## src/rtl/wb_stage.sv

```systemverilog
// MEM/WB pipeline stage: load extraction, write-back source select, register
// file write port, retired-instruction counter and faulting-load flag.
module wb_stage #(
   parameter int INSTRET_W = 64
) (
   input  logic                 clk,
   input  logic                 rst_n,
   input  logic                 mem_valid,
   input  logic [4:0]           mem_rd_addr,
   input  logic                 mem_rd_wen,
   input  logic [1:0]           mem_wb_sel,
   input  logic [31:0]          mem_alu_result,
   input  logic [31:0]          mem_pc_plus4,
   input  logic [31:0]          mem_load_data,
   input  logic [2:0]           mem_funct3,
   input  logic                 stall,
   input  logic                 flush,
   output logic [4:0]           rd_addr,
   output logic [31:0]          rd_data,
   output logic                 rd_wen,
   output logic                 wb_valid,
   output logic                 load_fault,
   output logic [INSTRET_W-1:0] instret
);

   localparam logic [INSTRET_W-1:0] INSTRET_ONE = {{(INSTRET_W-1){1'b0}}, 1'b1};

   logic [1:0]  lo;
   logic        is_load;
   logic [31:0] shifted;
   logic [31:0] load_val;
   logic        raw_fault;
   logic        fault;
   logic [31:0] wr_data;
   logic        cap_wen;
   logic        retire;

   always_comb begin
      lo        = mem_alu_result[1:0];
      is_load   = (mem_wb_sel == 2'b01);
      // Aligned byte/half lands in the low bits after shifting by 8*lo.
      shifted   = mem_load_data >> {lo, 3'b000};
      load_val  = '0;
      raw_fault = 1'b0;
      case (mem_funct3)
         3'b000: load_val = {{24{shifted[7]}}, shifted[7:0]};
         3'b100: load_val = {24'b0, shifted[7:0]};
         3'b001: begin
            load_val  = {{16{shifted[15]}}, shifted[15:0]};
            raw_fault = lo[0];
         end
         3'b101: begin
            load_val  = {16'b0, shifted[15:0]};
            raw_fault = lo[0];
         end
         3'b010: begin
            load_val  = mem_load_data;
            raw_fault = (lo != 2'b00);
         end
         default: raw_fault = 1'b1;
      endcase

      fault = raw_fault & is_load & mem_valid;

      case (mem_wb_sel)
         2'b01:   wr_data = load_val;
         2'b10:   wr_data = mem_pc_plus4;
         default: wr_data = mem_alu_result;
      endcase
      if (fault) begin
         wr_data = '0;
      end

      cap_wen = mem_valid & mem_rd_wen & (mem_rd_addr != 5'd0) & ~fault;
      retire  = mem_valid & ~fault;
   end

   // Edge priority is flush > stall > capture; a stall holds the write port
   // but clears load_fault so a fault is reported exactly once.
   always_ff @(posedge clk or negedge rst_n) begin
      if (!rst_n) begin
         rd_addr    <= '0;
         rd_data    <= '0;
         rd_wen     <= 1'b0;
         wb_valid   <= 1'b0;
         load_fault <= 1'b0;
         instret    <= '0;
      end else if (flush) begin
         rd_addr    <= '0;
         rd_data    <= '0;
         rd_wen     <= 1'b0;
         wb_valid   <= 1'b0;
         load_fault <= 1'b0;
      end else if (stall) begin
         load_fault <= 1'b0;
      end else begin
         rd_addr    <= mem_valid ? mem_rd_addr : 5'd0;
         rd_data    <= mem_valid ? wr_data : 32'd0;
         rd_wen     <= cap_wen;
         wb_valid   <= mem_valid;
         load_fault <= fault;
         if (retire) begin
            instret <= instret + INSTRET_ONE;
         end
      end
   end

endmodule

```

## config.mk

```make
export PLATFORM = asap7
export DESIGN_NAME = wb_stage
export DESIGN_NICKNAME = d
export VERILOG_FILES = /design/src/rtl/wb_stage.sv
export SDC_FILE = /design/constraint.sdc
export NUM_CORES = 1
export LEC_CHECK = 0
export BUFFER_PORTS_ARGS = -buffer_cell BUFx2_ASAP7_75t_R
export CAP_MARGIN = 20
export CORE_UTILIZATION = 41
export CORNER = TC
export DETAILED_ROUTE_END_ITERATION = 16
export HOLD_SLACK_MARGIN = 2.0
export PLACE_DENSITY = 0.66
export SYNTH_ARGS = -nofsm -noshare
export SYNTH_HDL_FRONTEND = slang
export SYNTH_SLANG_ARGS = --single-unit
```

## constraint.sdc

```tcl
# times in ps, capacitances in fF
create_clock -name clk -period 590 [get_ports clk]
set_input_delay 29.5 -clock clk [delete_from_list [all_inputs] [get_ports clk]]
set_output_delay 29.5 -clock clk [all_outputs]
set_load 5 [all_outputs]
```

==> results of run 1 <==
## stage by stage
stage                     area (um^2)  setup slack (ps)  hold slack [ps]  utilization (%)
final                             123               161             4.87             51.8
after global routing              123               154             2.28             51.8
after CTS                         123               165             2.21             51.6
after detailed placement          120               169             54.5             50.3
after global placement            120               175             54.3             50.3
after floorplan                   103               187             8.34                -
## cells in the final DEF (no fill, tap or decap)
| master | instances |
|---|---|
| OA211x2 | 1 |
| AND5x1 | 2 |
| CKINVDCx6p67 | 1 |
| OR5x1 | 18 |
| OR3x1 | 51 |
| INVx3 | 1 |
| AND3x1 | 3 |
| TIEHIx1 | 104 |
| XNOR2x2 | 58 |
| DFFASRHQNx1 | 104 |
| BUFx2 | 233 |
| INVx6 | 1 |
| BUFx4 | 9 |
| AND4x1 | 1 |
| AO22x1 | 34 |
| XNOR2x1 | 3 |
| OA21x2 | 34 |
| INVx1 | 121 |
| AO32x1 | 36 |
| OAI21x1 | 1 |
| AOI211x1 | 7 |
| AND2x2 | 56 |
| OR4x1 | 32 |
| OR3x2 | 1 |
| BUFx8 | 3 |
| AO211x2 | 1 |
| BUFx3 | 3 |
| NOR3x1 | 1 |
| AO21x1 | 86 |
| AO222x2 | 6 |
| AO33x2 | 1 |
| INVx5 | 1 |
| OR2x2 | 22 |
| NOR2x1 | 15 |
## critical path, stage by stage (launching register included)
cell and delay, ps:
DFFASRHQNx1 81, OR5x1 72, OR5x1 60, OR5x1 66, OR3x2 56, OR4x1 43, XNOR2x2 30
## area by class of cell
type / instances / share of cell area [%]
clock inverters: 4 / 0.521
clock buffers: 12 / 1.17
flip-flops and latches: 104 / 32.0
inverters: 121 / 4.30
repair buffers: 236 / 14.0
multi-input cells: 470 / 41.6
tie cells: 104 / 3.69
well taps: 114 / 2.70
## worst max-delay path by stage
stage,cells past startpoint,end,from
after global placement,6,instret[56],instret[7]
after global routing,6,instret[39],instret[7]
after detailed placement,6,instret[52],instret[7]
after floorplan,6,instret[56],instret[7]
after CTS,6,instret[39],instret[7]
final,6,instret[32],instret[7]
## what timing repair did
action | 4_1_cts | 5_1_grt
gates resized for setup | 0 | 0
hold buffers | 12 | 7
setup endpoints to repair | 0 | 0
hold endpoints to repair | 28 | 8
## report_power, final
| part | total (mW) | internal, mW | switching (mW) |
|---|---|---|---|
| registers | 0.162 | 0.151 | 0.0109 |
| logic | 0.138 | 0.0622 | 0.0759 |
| clock network | 0.124 | 0.0493 | 0.0744 |
## cell families (layout without fill, tap and decap cells)
logic type                count (synthesis)  in the layout
AOI/OAI and AO/OA                       207            207
xor gates and xnor gates                 61             61
DFF                                     104            104
buffers and inverters                   157            373
other                                     1            104
and+or+nand+nor                         202            202
## registers in the layout, indices dropped and copies added, names as in the netlist
name and flops:
wb_valid 1, rd_data 32, rd_addr 5, rd_wen 1
load_fault 1, instret 64
## routing by layer
metal	global-route usage [%]	wire length [um]	vias up
M3	19.3	1200	558
M6	0	0	0
M2	21.1	877	4368
M5	2.95	104	2
M4	5.16	361	111
M7	0	0	-
M1	-	-	3088
==> results.md, run 1 <==
* Status: completed
* Core area at 238 um^2
* Hold_sp: mem_alu_result[5]
* Starting DRT DRC Count at 201
* Fill count at 1339
* CTS H-tree depth at 3
* RePlAce Congestion at 0.583
* Sink of the worst hold path: rd_data[5]
* Syn Area/Cell at around 0.13 um^2
* Fmax at 2330 MHz
* Worst vdd ir at 1.24 mV
* Post-synth top area share at 40.0%
* Port buffer count at 215
* Hpwl dp at 1960 um
* Detailed-route via count at 8127
* I/O pins at 216
* TNS Setup at 0 ps
* Placed Cells at 1130
* Compound-Gate Fraction of Synth Area at between 20% and 30%
* First-pass GRT wire length at 3860 um
* Warnings from Yosys at 1
* Largest family of logic cells by synthesized area: compound AO/OA/AOI/OAI gates
* Reg2reg start: instret[7]
* Cell Pwr Density at 3450 mW/mm^2
* TritonCTS Sinks at 104
* Slew margin rel. at 17.0%
* Crit path time final at between 400 and 500 ps
* Die Wd at 17.5 um
* Synth cell types at 27
* Crit Path Max Fanout at 7
* Clock Latency Late Sink at ~71 ps
* RR Endpoint: instret[32]
* Finished Layout Cells at 1165
* Final setup fails at 0
* Cts bufs inserted at 9
* Critical Path RT at 642 ps
* Fin nets at roughly 1200
* Post-Syn Instances at 732
* Post-synth ARST share at 100%
* Die area at 306 um^2
* Max-cap viol count at 0
* CTS root buffer: BUFx4
* Clock Tree Buf Depth at 2
* 1st-pass router iterations at 3
* Seq/Total Area, Yosys at 40.0%
* CP endpoint kind: flip-flop
* Tcrit/Tclk final at between 70% and 80%
* Mapped cell area at ~99 um^2
* Cell taking the most area after synthesis: DFFASRHQNx1
* Row cnt at 57
* Main synth FF type: DFFASRHQNx1
* Area delta synth->final at 24.9%
* Worst-path clk slew at 34 ps
* Drt total wl at 2540 um
* Post-DR wirelength/cell at 2.18 um
* Startpoint Class: flip-flop
* Slew Limit Fails at 0
* Area used by multi-input combinational logic at 51.2 um^2
* Clock skew at 6.82 ps
* Critical path arrival at 480 ps
* RSZ-0062 raised after global routing: no
* Ratio of cells with drive above 1 in the final layout at 41.1%
* Total GRT Usage at 9.84%
* Antenna diode count at 0
* R2R setup slack at 161 ps
* Register area at between 30 and 40 um^2
* Initial Util at 41.5%
* Post-synthesis adder-cell area fraction at 0%
* Vias in the first global route at between 7000 and 8000
* Antenna Nets Post-Route at 0
* Vias/cell at about 7.0
* Endpoints failing hold at 0
* Largest net degree at the start of global routing at 70
* Top-count cell post-synth: INVx1
* Die height at 17.5 um
* Postcts setup bufs at 0
* Simple-gate area share of the yosys netlist at 19.1%
* CTS tree: built
* P_leak at 90.3 nW
* FF+latch count, synth at 104
* Worst hold-check path type: primary input to flip-flop
* XOR/XNOR share of the synthesized area at 9.97%
* Worst hold path depth at 3
* Detailed-route DRC error count at 0
* Worst Tran Pin Value at 266 ps
* Worst R2R Path Depth at 6
* Kind of critical path: flip-flop to flip-flop
* GRT overflow at 0
* Synth top area cells: DFFASRHQNx1 40%, XNOR2x2 9.4%, AO21x1 7.6%
* Post-synth top cells: 121 x INVx1, 104 x DFFASRHQNx1, 86 x AO21x1
* Design Power at 0.424 mW
Power figures use the tool's default switching activity.
==> run 2, diff against run 1 <==
Settings changed: PLACE_DENSITY 0.66 to 0.68.
Clock period 590 ps to 360 ps, I/O delays scaled along.
==> results.md, run 2 (synthesized netlist as in run 1, its figures left out) <==
* Core area at 238 um^2 (unchanged)
* Clock Tree Buf Depth at 2 (unchanged)
* Die area at 306 um^2 (unchanged)
* GRT overflow at 0 (unchanged)
* CTS root buffer: BUFx4 (unchanged)
* I/O pins at 216 (unchanged)
* Critical Path RT at 413 ps (was 642 ps)
* Clock Latency Late Sink at 69 ps (was 71 ps)
* Worst hold-check path type: primary input to flip-flop (unchanged)
* Starting DRT DRC Count at 174 (was 201)
* Post-DR wirelength/cell at 2.09 um (was 2.18 um)
* Failing checks: setup timing
* CTS tree: built (unchanged)
* Kind of critical path: flip-flop to flip-flop (unchanged)
* Post-route cell area at 129 um^2 (was 123 um^2)
* Fin nets at 1232 (was 1158)
* Startpoint Class: flip-flop (unchanged)
* Top Registers: instret: 64 flops, rd_data: 32 flops, rd_addr: 5 flops (unchanged)
* Biggest register: instret (unchanged)
* CTS H-tree depth at 3 (unchanged)
* Largest net degree at the start of global routing at 89 (was 70)
* P_leak at 101 nW (was 90.3 nW)
* TritonCTS Sinks at 104 (unchanged)
* Initial Util at 41.5% (unchanged)
* Most frequent cells in the layout: 255 x BUFx2, 121 x INVx1, 104 x DFFASRHQNx1, 104 x TIEHIx1, 86 x AO21x1 (was 233 x BUFx2, 121 x INVx1, 104 x DFFASRHQNx1, 104 x TIEHIx1, 86 x AO21x1)
* Worst vdd ir at 2.03 mV (was 1.24 mV)
* Max reg flops at 64 (unchanged)
* Detailed-route via count at 8482 (was 8127)
* 1st-pass router iterations at 4 (was 3)
* Row cnt at 57 (unchanged)
* Crit path time final at 366 ps (was 429 ps)
* Vias/cell at 6.85 (was 6.98)
* Clock skew at 6.16 ps (was 6.82 ps)
* Worst-path clk slew at 33 ps (was 34 ps)
* Detailed-route DRC error count at 0 (unchanged)
* Critical path arrival at 419 ps (was 480 ps)
* First-pass GRT wire length at 3990 um (was 3860 um)
* Design Power at 0.698 mW (was 0.424 mW)
* CP endpoint kind: flip-flop (unchanged)
* Fmax at 2730 MHz (was 2330 MHz)
* Cell Pwr Density at 5390 mW/mm^2 (was 3450 mW/mm^2)
* Max-cap viol count at 0 (unchanged)
* Ratio of cells with drive above 1 in the final layout at 45.2% (was 41.1%)
* Total GRT Usage at 10.1% (was 9.84%)
* RePlAce Congestion at 0.579 (was 0.583)
* Setup slack after layout at -6.06 ps (was 161 ps)
* Placed Instance Area at 124 um^2 (was 120 um^2)
* Die Wd at 17.5 um (unchanged)
* Final setup fails at 6 (was 0)
* Area delta synth->final at 31.2% (was 24.9%)
* Placed Cells at 1177 (was 1130)
* Finished Layout Cells at 1239 (was 1165)
* Worst Tran Pin Value at 171 ps (was 266 ps)
* Commonest non-fill, non-tap cell in the layout: BUFx2 (unchanged)
* RSZ-0062 raised after global routing: yes (was no)
* Antenna diode count at 0 (unchanged)
* Cts bufs inserted at 9 (unchanged)
* Slew Limit Fails at 0 (unchanged)
* Vias in the first global route at 7864 (was 7438)
* Tcrit/Tclk final at 102% (was 72.7%)
* Endpoints failing hold at 0 (unchanged)
* Status: finished with violations (was completed)
* Final Hold Slack at 3.74 ps (was 4.87 ps)
* Antenna Nets Post-Route at 0 (unchanged)
* Slew margin rel. at 46.5% (was 17.0%)
* Crit Path Max Fanout at 5 (was 7)
* Drt total wl at 2590 um (was 2540 um)
* Port buffer count at 215 (unchanged)
* Die height at 17.5 um (unchanged)
* Hpwl dp at 2030 um (was 1960 um)
==> run 2: worst paths after layout <==
kind	slack, ps	cells after the start	startpoint	to
min	4	4	mem_alu_result[15]	rd_data[15]
max in group asynchronous	299	5	rst_n	rd_data[5]
max reg2reg	-6	6	instret[10]	instret[39]
min reg2reg	66	2	rd_data[9]	rd_data[9]
max	-6	6	instret[10]	instret[39]
min in group asynchronous	12	5	rst_n	instret[51]
==> run 2: layout make-up <==
cell class	count	area [um^2]
tap	114	3.32
clock buffer	11	1.17
clock inverter	5	0.700
tie	104	4.55
fill	1299	108
multi-input combinational	470	51.3
timing repair buffer	310	23.5
inverter	121	5.29
sequential	104	39.4
==> run 2: metal layers <==
layer | wire length [um] | part of all wire [%] | global-route usage, % | up-vias
M5 | 93 | 3.6 | 2.47 | 2
M7 | 0 | 0 | 0 | -
M2 | 909 | 35 | 22.2 | 4544
M4 | 332 | 13 | 4.89 | 113
M1 | - | - | - | 3234
M6 | 0 | 0 | 0 | 0
M3 | 1260 | 48 | 20.3 | 589
==> run 2: timing repair <==
action / CTS / global route
setup endpoints to repair: 18 / 14
pin swaps: 6 / 4
endpoints found under the hold margin: 35 / 1
setup buffers: 3 / 3
gates resized for setup: 1 / 1
cloned: 0 / 0
hold buffers: 39 / 1
==> run 2: worst max-delay path, stage by stage (launching register included) <==
cell and delay [ps]:
DFFASRHQNx1 65, OR5x1 55, OR5x1 47, OR4x1 54
OR3x1 46, OR5x1 52, XNOR2x2 31
==> run 2: per-stage QoR <==
stage	utilization (%)	setup WS [ps]	TNS (ps)
after floorplan	-	-41.3	-515
after global placement	52.1	-12.5	-68.0
after detailed placement	52.1	-15.8	-110
after CTS	54.2	-3.65	-8.55
after global routing	54.4	-11.2	-67.8
final	54.4	-6.06	-17.3
==> run 2: where the power goes <==
| group | internal (mW) | total [mW] | switching (mW) |
|---|---|---|---|
| combinational | 0.116 | 0.249 | 0.133 |
| clock | 0.0657 | 0.188 | 0.122 |
| sequential | 0.248 | 0.261 | 0.0127 |
==> run 3, diff against run 2 <==
Settings changed: CORE_UTILIZATION 41 to 35, PLACE_DENSITY 0.68 to not set.
==> results.md, run 3 (synthesized netlist as in run 1, its figures left out) <==
* Status: finished with violations (unchanged)
* Failing checks: setup timing (unchanged)
* Area delta synth->final at 31.7% (was 31.2%)
* P_leak at 101 nW (about the same)
* Worst vdd ir at 2.20 mV (was 2.03 mV)
* Total GRT Usage at 9.25% (was 10.1%)
* Port buffer count at 215 (unchanged)
* Fmax at 2710 MHz (was 2730 MHz)
* Post-route cell area at 130 um^2 (was 129 um^2)
* I/O pins at 216 (unchanged)
* CTS root buffer: BUFx4 (unchanged)
* TritonCTS Sinks at 104 (unchanged)
* Tcrit/Tclk final at 102% (about the same)
* RePlAce Congestion at 0.559 (was 0.579)
* Final Hold Slack at 3.53 ps (was 3.74 ps)
* Row cnt at 61 (was 57)
* CP cell instances: OR5x1 > OR5x1 > OR4x2 > OR3x1 > OR5x1 > XNOR2x2 (was OR5x1 > OR5x1 > OR4x1 > OR3x1 > OR5x1 > XNOR2x2)
* GRT overflow at 0 (unchanged)
* Detailed-route via count at 8542 (was 8482)
* Commonest non-fill, non-tap cell in the layout: BUFx2 (unchanged)
* Ratio of cells with drive above 1 in the final layout at 45.3% (was 45.2%)
* Antenna Nets Post-Route at 0 (unchanged)
* Final Util at 47.1% (was 54.4%)
* Largest net degree at the start of global routing at 49 (was 89)
* Fin nets at 1231 (was 1232)
* Max stage delay on crit path at 64 ps (was 65 ps)
* RSZ-0062 raised after global routing: yes (unchanged)
* Core area at 276 um^2 (was 238 um^2)
* Critical Path RT at 412 ps (was 413 ps)
* Antenna diode count at 0 (unchanged)
* Critical path arrival at 421 ps (was 419 ps)
* Post-DR wirelength/cell at 2.18 um (was 2.09 um)
* Most frequent cells in the layout: 251 x BUFx2, 121 x INVx1, 104 x DFFASRHQNx1, 104 x TIEHIx1, 86 x AO21x1 (was 255 x BUFx2, 121 x INVx1, 104 x DFFASRHQNx1, 104 x TIEHIx1, 86 x AO21x1)
* Detailed-route DRC error count at 0 (unchanged)
* Cts bufs inserted at 9 (unchanged)
* CP endpoint kind: flip-flop (unchanged)
* Clock Latency Late Sink at 67 ps (was 69 ps)
* Kind of critical path: flip-flop to flip-flop (unchanged)
* 1st-pass router iterations at 4 (unchanged)
* Placed Instance Area at 125 um^2 (was 124 um^2)
* Clock Tree Buf Depth at 2 (unchanged)
* Most common cell on crit path: OR5x1 (unchanged)
* Worst hold-check path type: primary input to flip-flop (unchanged)
* Worst-path clk slew at 33 ps (about the same)
* Die Wd at 18.8 um (was 17.5 um)
* Global Route M4 Usage at 4.37% (was 4.89%)
* Fill count at 1532 (was 1299)
* Initial Util at 35.8% (was 41.5%)
* M2 Use GR at 20.7% (was 22.2%)
* First-pass GRT wire length at 4100 um (was 3990 um)
* Crit Path Max Fanout at 5 (unchanged)
* CTS H-tree depth at 3 (unchanged)
* Top Registers: instret: 64 flops, rd_data: 32 flops, rd_addr: 5 flops (unchanged)
* Worst Tran Pin Value at 245 ps (was 171 ps)
* Vias/cell at 6.86 (was 6.85)
* Crit path time final at 368 ps (was 366 ps)
* Max-cap viol count at 0 (unchanged)
* Startpoint Class: flip-flop (unchanged)
* CTS tree: built (unchanged)
* Endpoints failing hold at 0 (unchanged)
* Slowest-stage cell, CP: DFFASRHQNx1 (unchanged)
* Starting DRT DRC Count at 205 (was 174)
* Cell Pwr Density at 5450 mW/mm^2 (was 5390 mW/mm^2)
* Clock skew at 4.96 ps (was 6.16 ps)
* Die height at 18.8 um (was 17.5 um)
* M3 usage at 18.3% (was 20.3%)
* Vias in the first global route at 7727 (was 7864)
* Final setup fails at 6 (unchanged)
* Slew Limit Fails at 0 (unchanged)
* Max reg flops at 64 (unchanged)
* Hpwl dp at 2130 um (was 2030 um)
* Die area at 353 um^2 (was 306 um^2)
* Setup slack after layout at -8.46 ps (was -6.06 ps)
* Busiest grt layer: M2 (unchanged)
* Drt total wl at 2720 um (was 2590 um)
* Biggest register: instret (unchanged)
* Slew margin rel. at 23.5% (was 46.5%)
-- run 3: final cells by class --
| type | instances | area [um^2] | area share, % |
|---|---|---|---|
| inverter | 121 | 5.29 | 4.08 |
| tie | 104 | 4.55 | 3.50 |
| tap | 122 | 3.56 | 2.74 |
| clock buffer | 13 | 1.44 | 1.11 |
| sequential | 104 | 39.4 | 30.4 |
| multi-input combinational | 470 | 51.5 | 39.7 |
| timing repair buffer | 309 | 23.5 | 18.1 |
| clock inverter | 3 | 0.481 | 0.371 |
-- run 3: critical path: cells and delay by family (launching register included) --
| family | cells | cell delay, ps |
|---|---|---|
| XOR/XNOR | 1 | 31 |
| AND/OR/NAND/NOR | 5 | 257 |
| flip-flops | 1 | 64 |
-- run 3: timing repair --
item                                    CTS  global route
hold endpoints to repair                 67             0
hold buffers                             35             0
gates resized for setup                   2             2
endpoints found under the setup margin   20            17
pin swaps                                 6            11
setup buffers                             2             2
gates cloned                              0             0
-- run 3: worst paths after layout --
kind | startpoint | to | slack (ps) | cells after the start
worst max-delay path | instret[10] | instret[39] | -8 | 6
worst min-delay path | mem_alu_result[15] | rd_data[15] | 4 | 4
worst max register to register | instret[10] | instret[39] | -8 | 6
worst min register to register | rd_data[9] | rd_data[9] | 66 | 2
max in group asynchronous | rst_n | rd_data[12] | 243 | 5
min in group asynchronous | rst_n | instret[47] | 9 | 5
-- run 3: layer usage --
metal | part of all wire (%) | wire length, um
M5 | 3.1 | 85
M2 | 36 | 992
M6 | 0 | 0
M4 | 13 | 350
M3 | 47 | 1290
M7 | 0 | 0
-- run 3: through the flow --
stage	TNS (ps)	worst slack, ps	std cells	total power [mW]
final	-24.2	-8.46	1246	0.707
after global routing	-91.6	-15.1	1246	0.733
after CTS	-8.77	-6.64	1244	0.712
after detailed placement	-163	-18.1	1191	0.516
after global placement	-147	-16.9	1191	0.515
after floorplan	-515	-41.3	835	0.430
-- run 3: power breakdown --
group          internal [mW]  leakage (nW)  switching [mW]
clock network         0.0763          2.08           0.117
registers              0.248          16.3          0.0124
logic                  0.118          82.9           0.135
total                  0.442           101           0.265
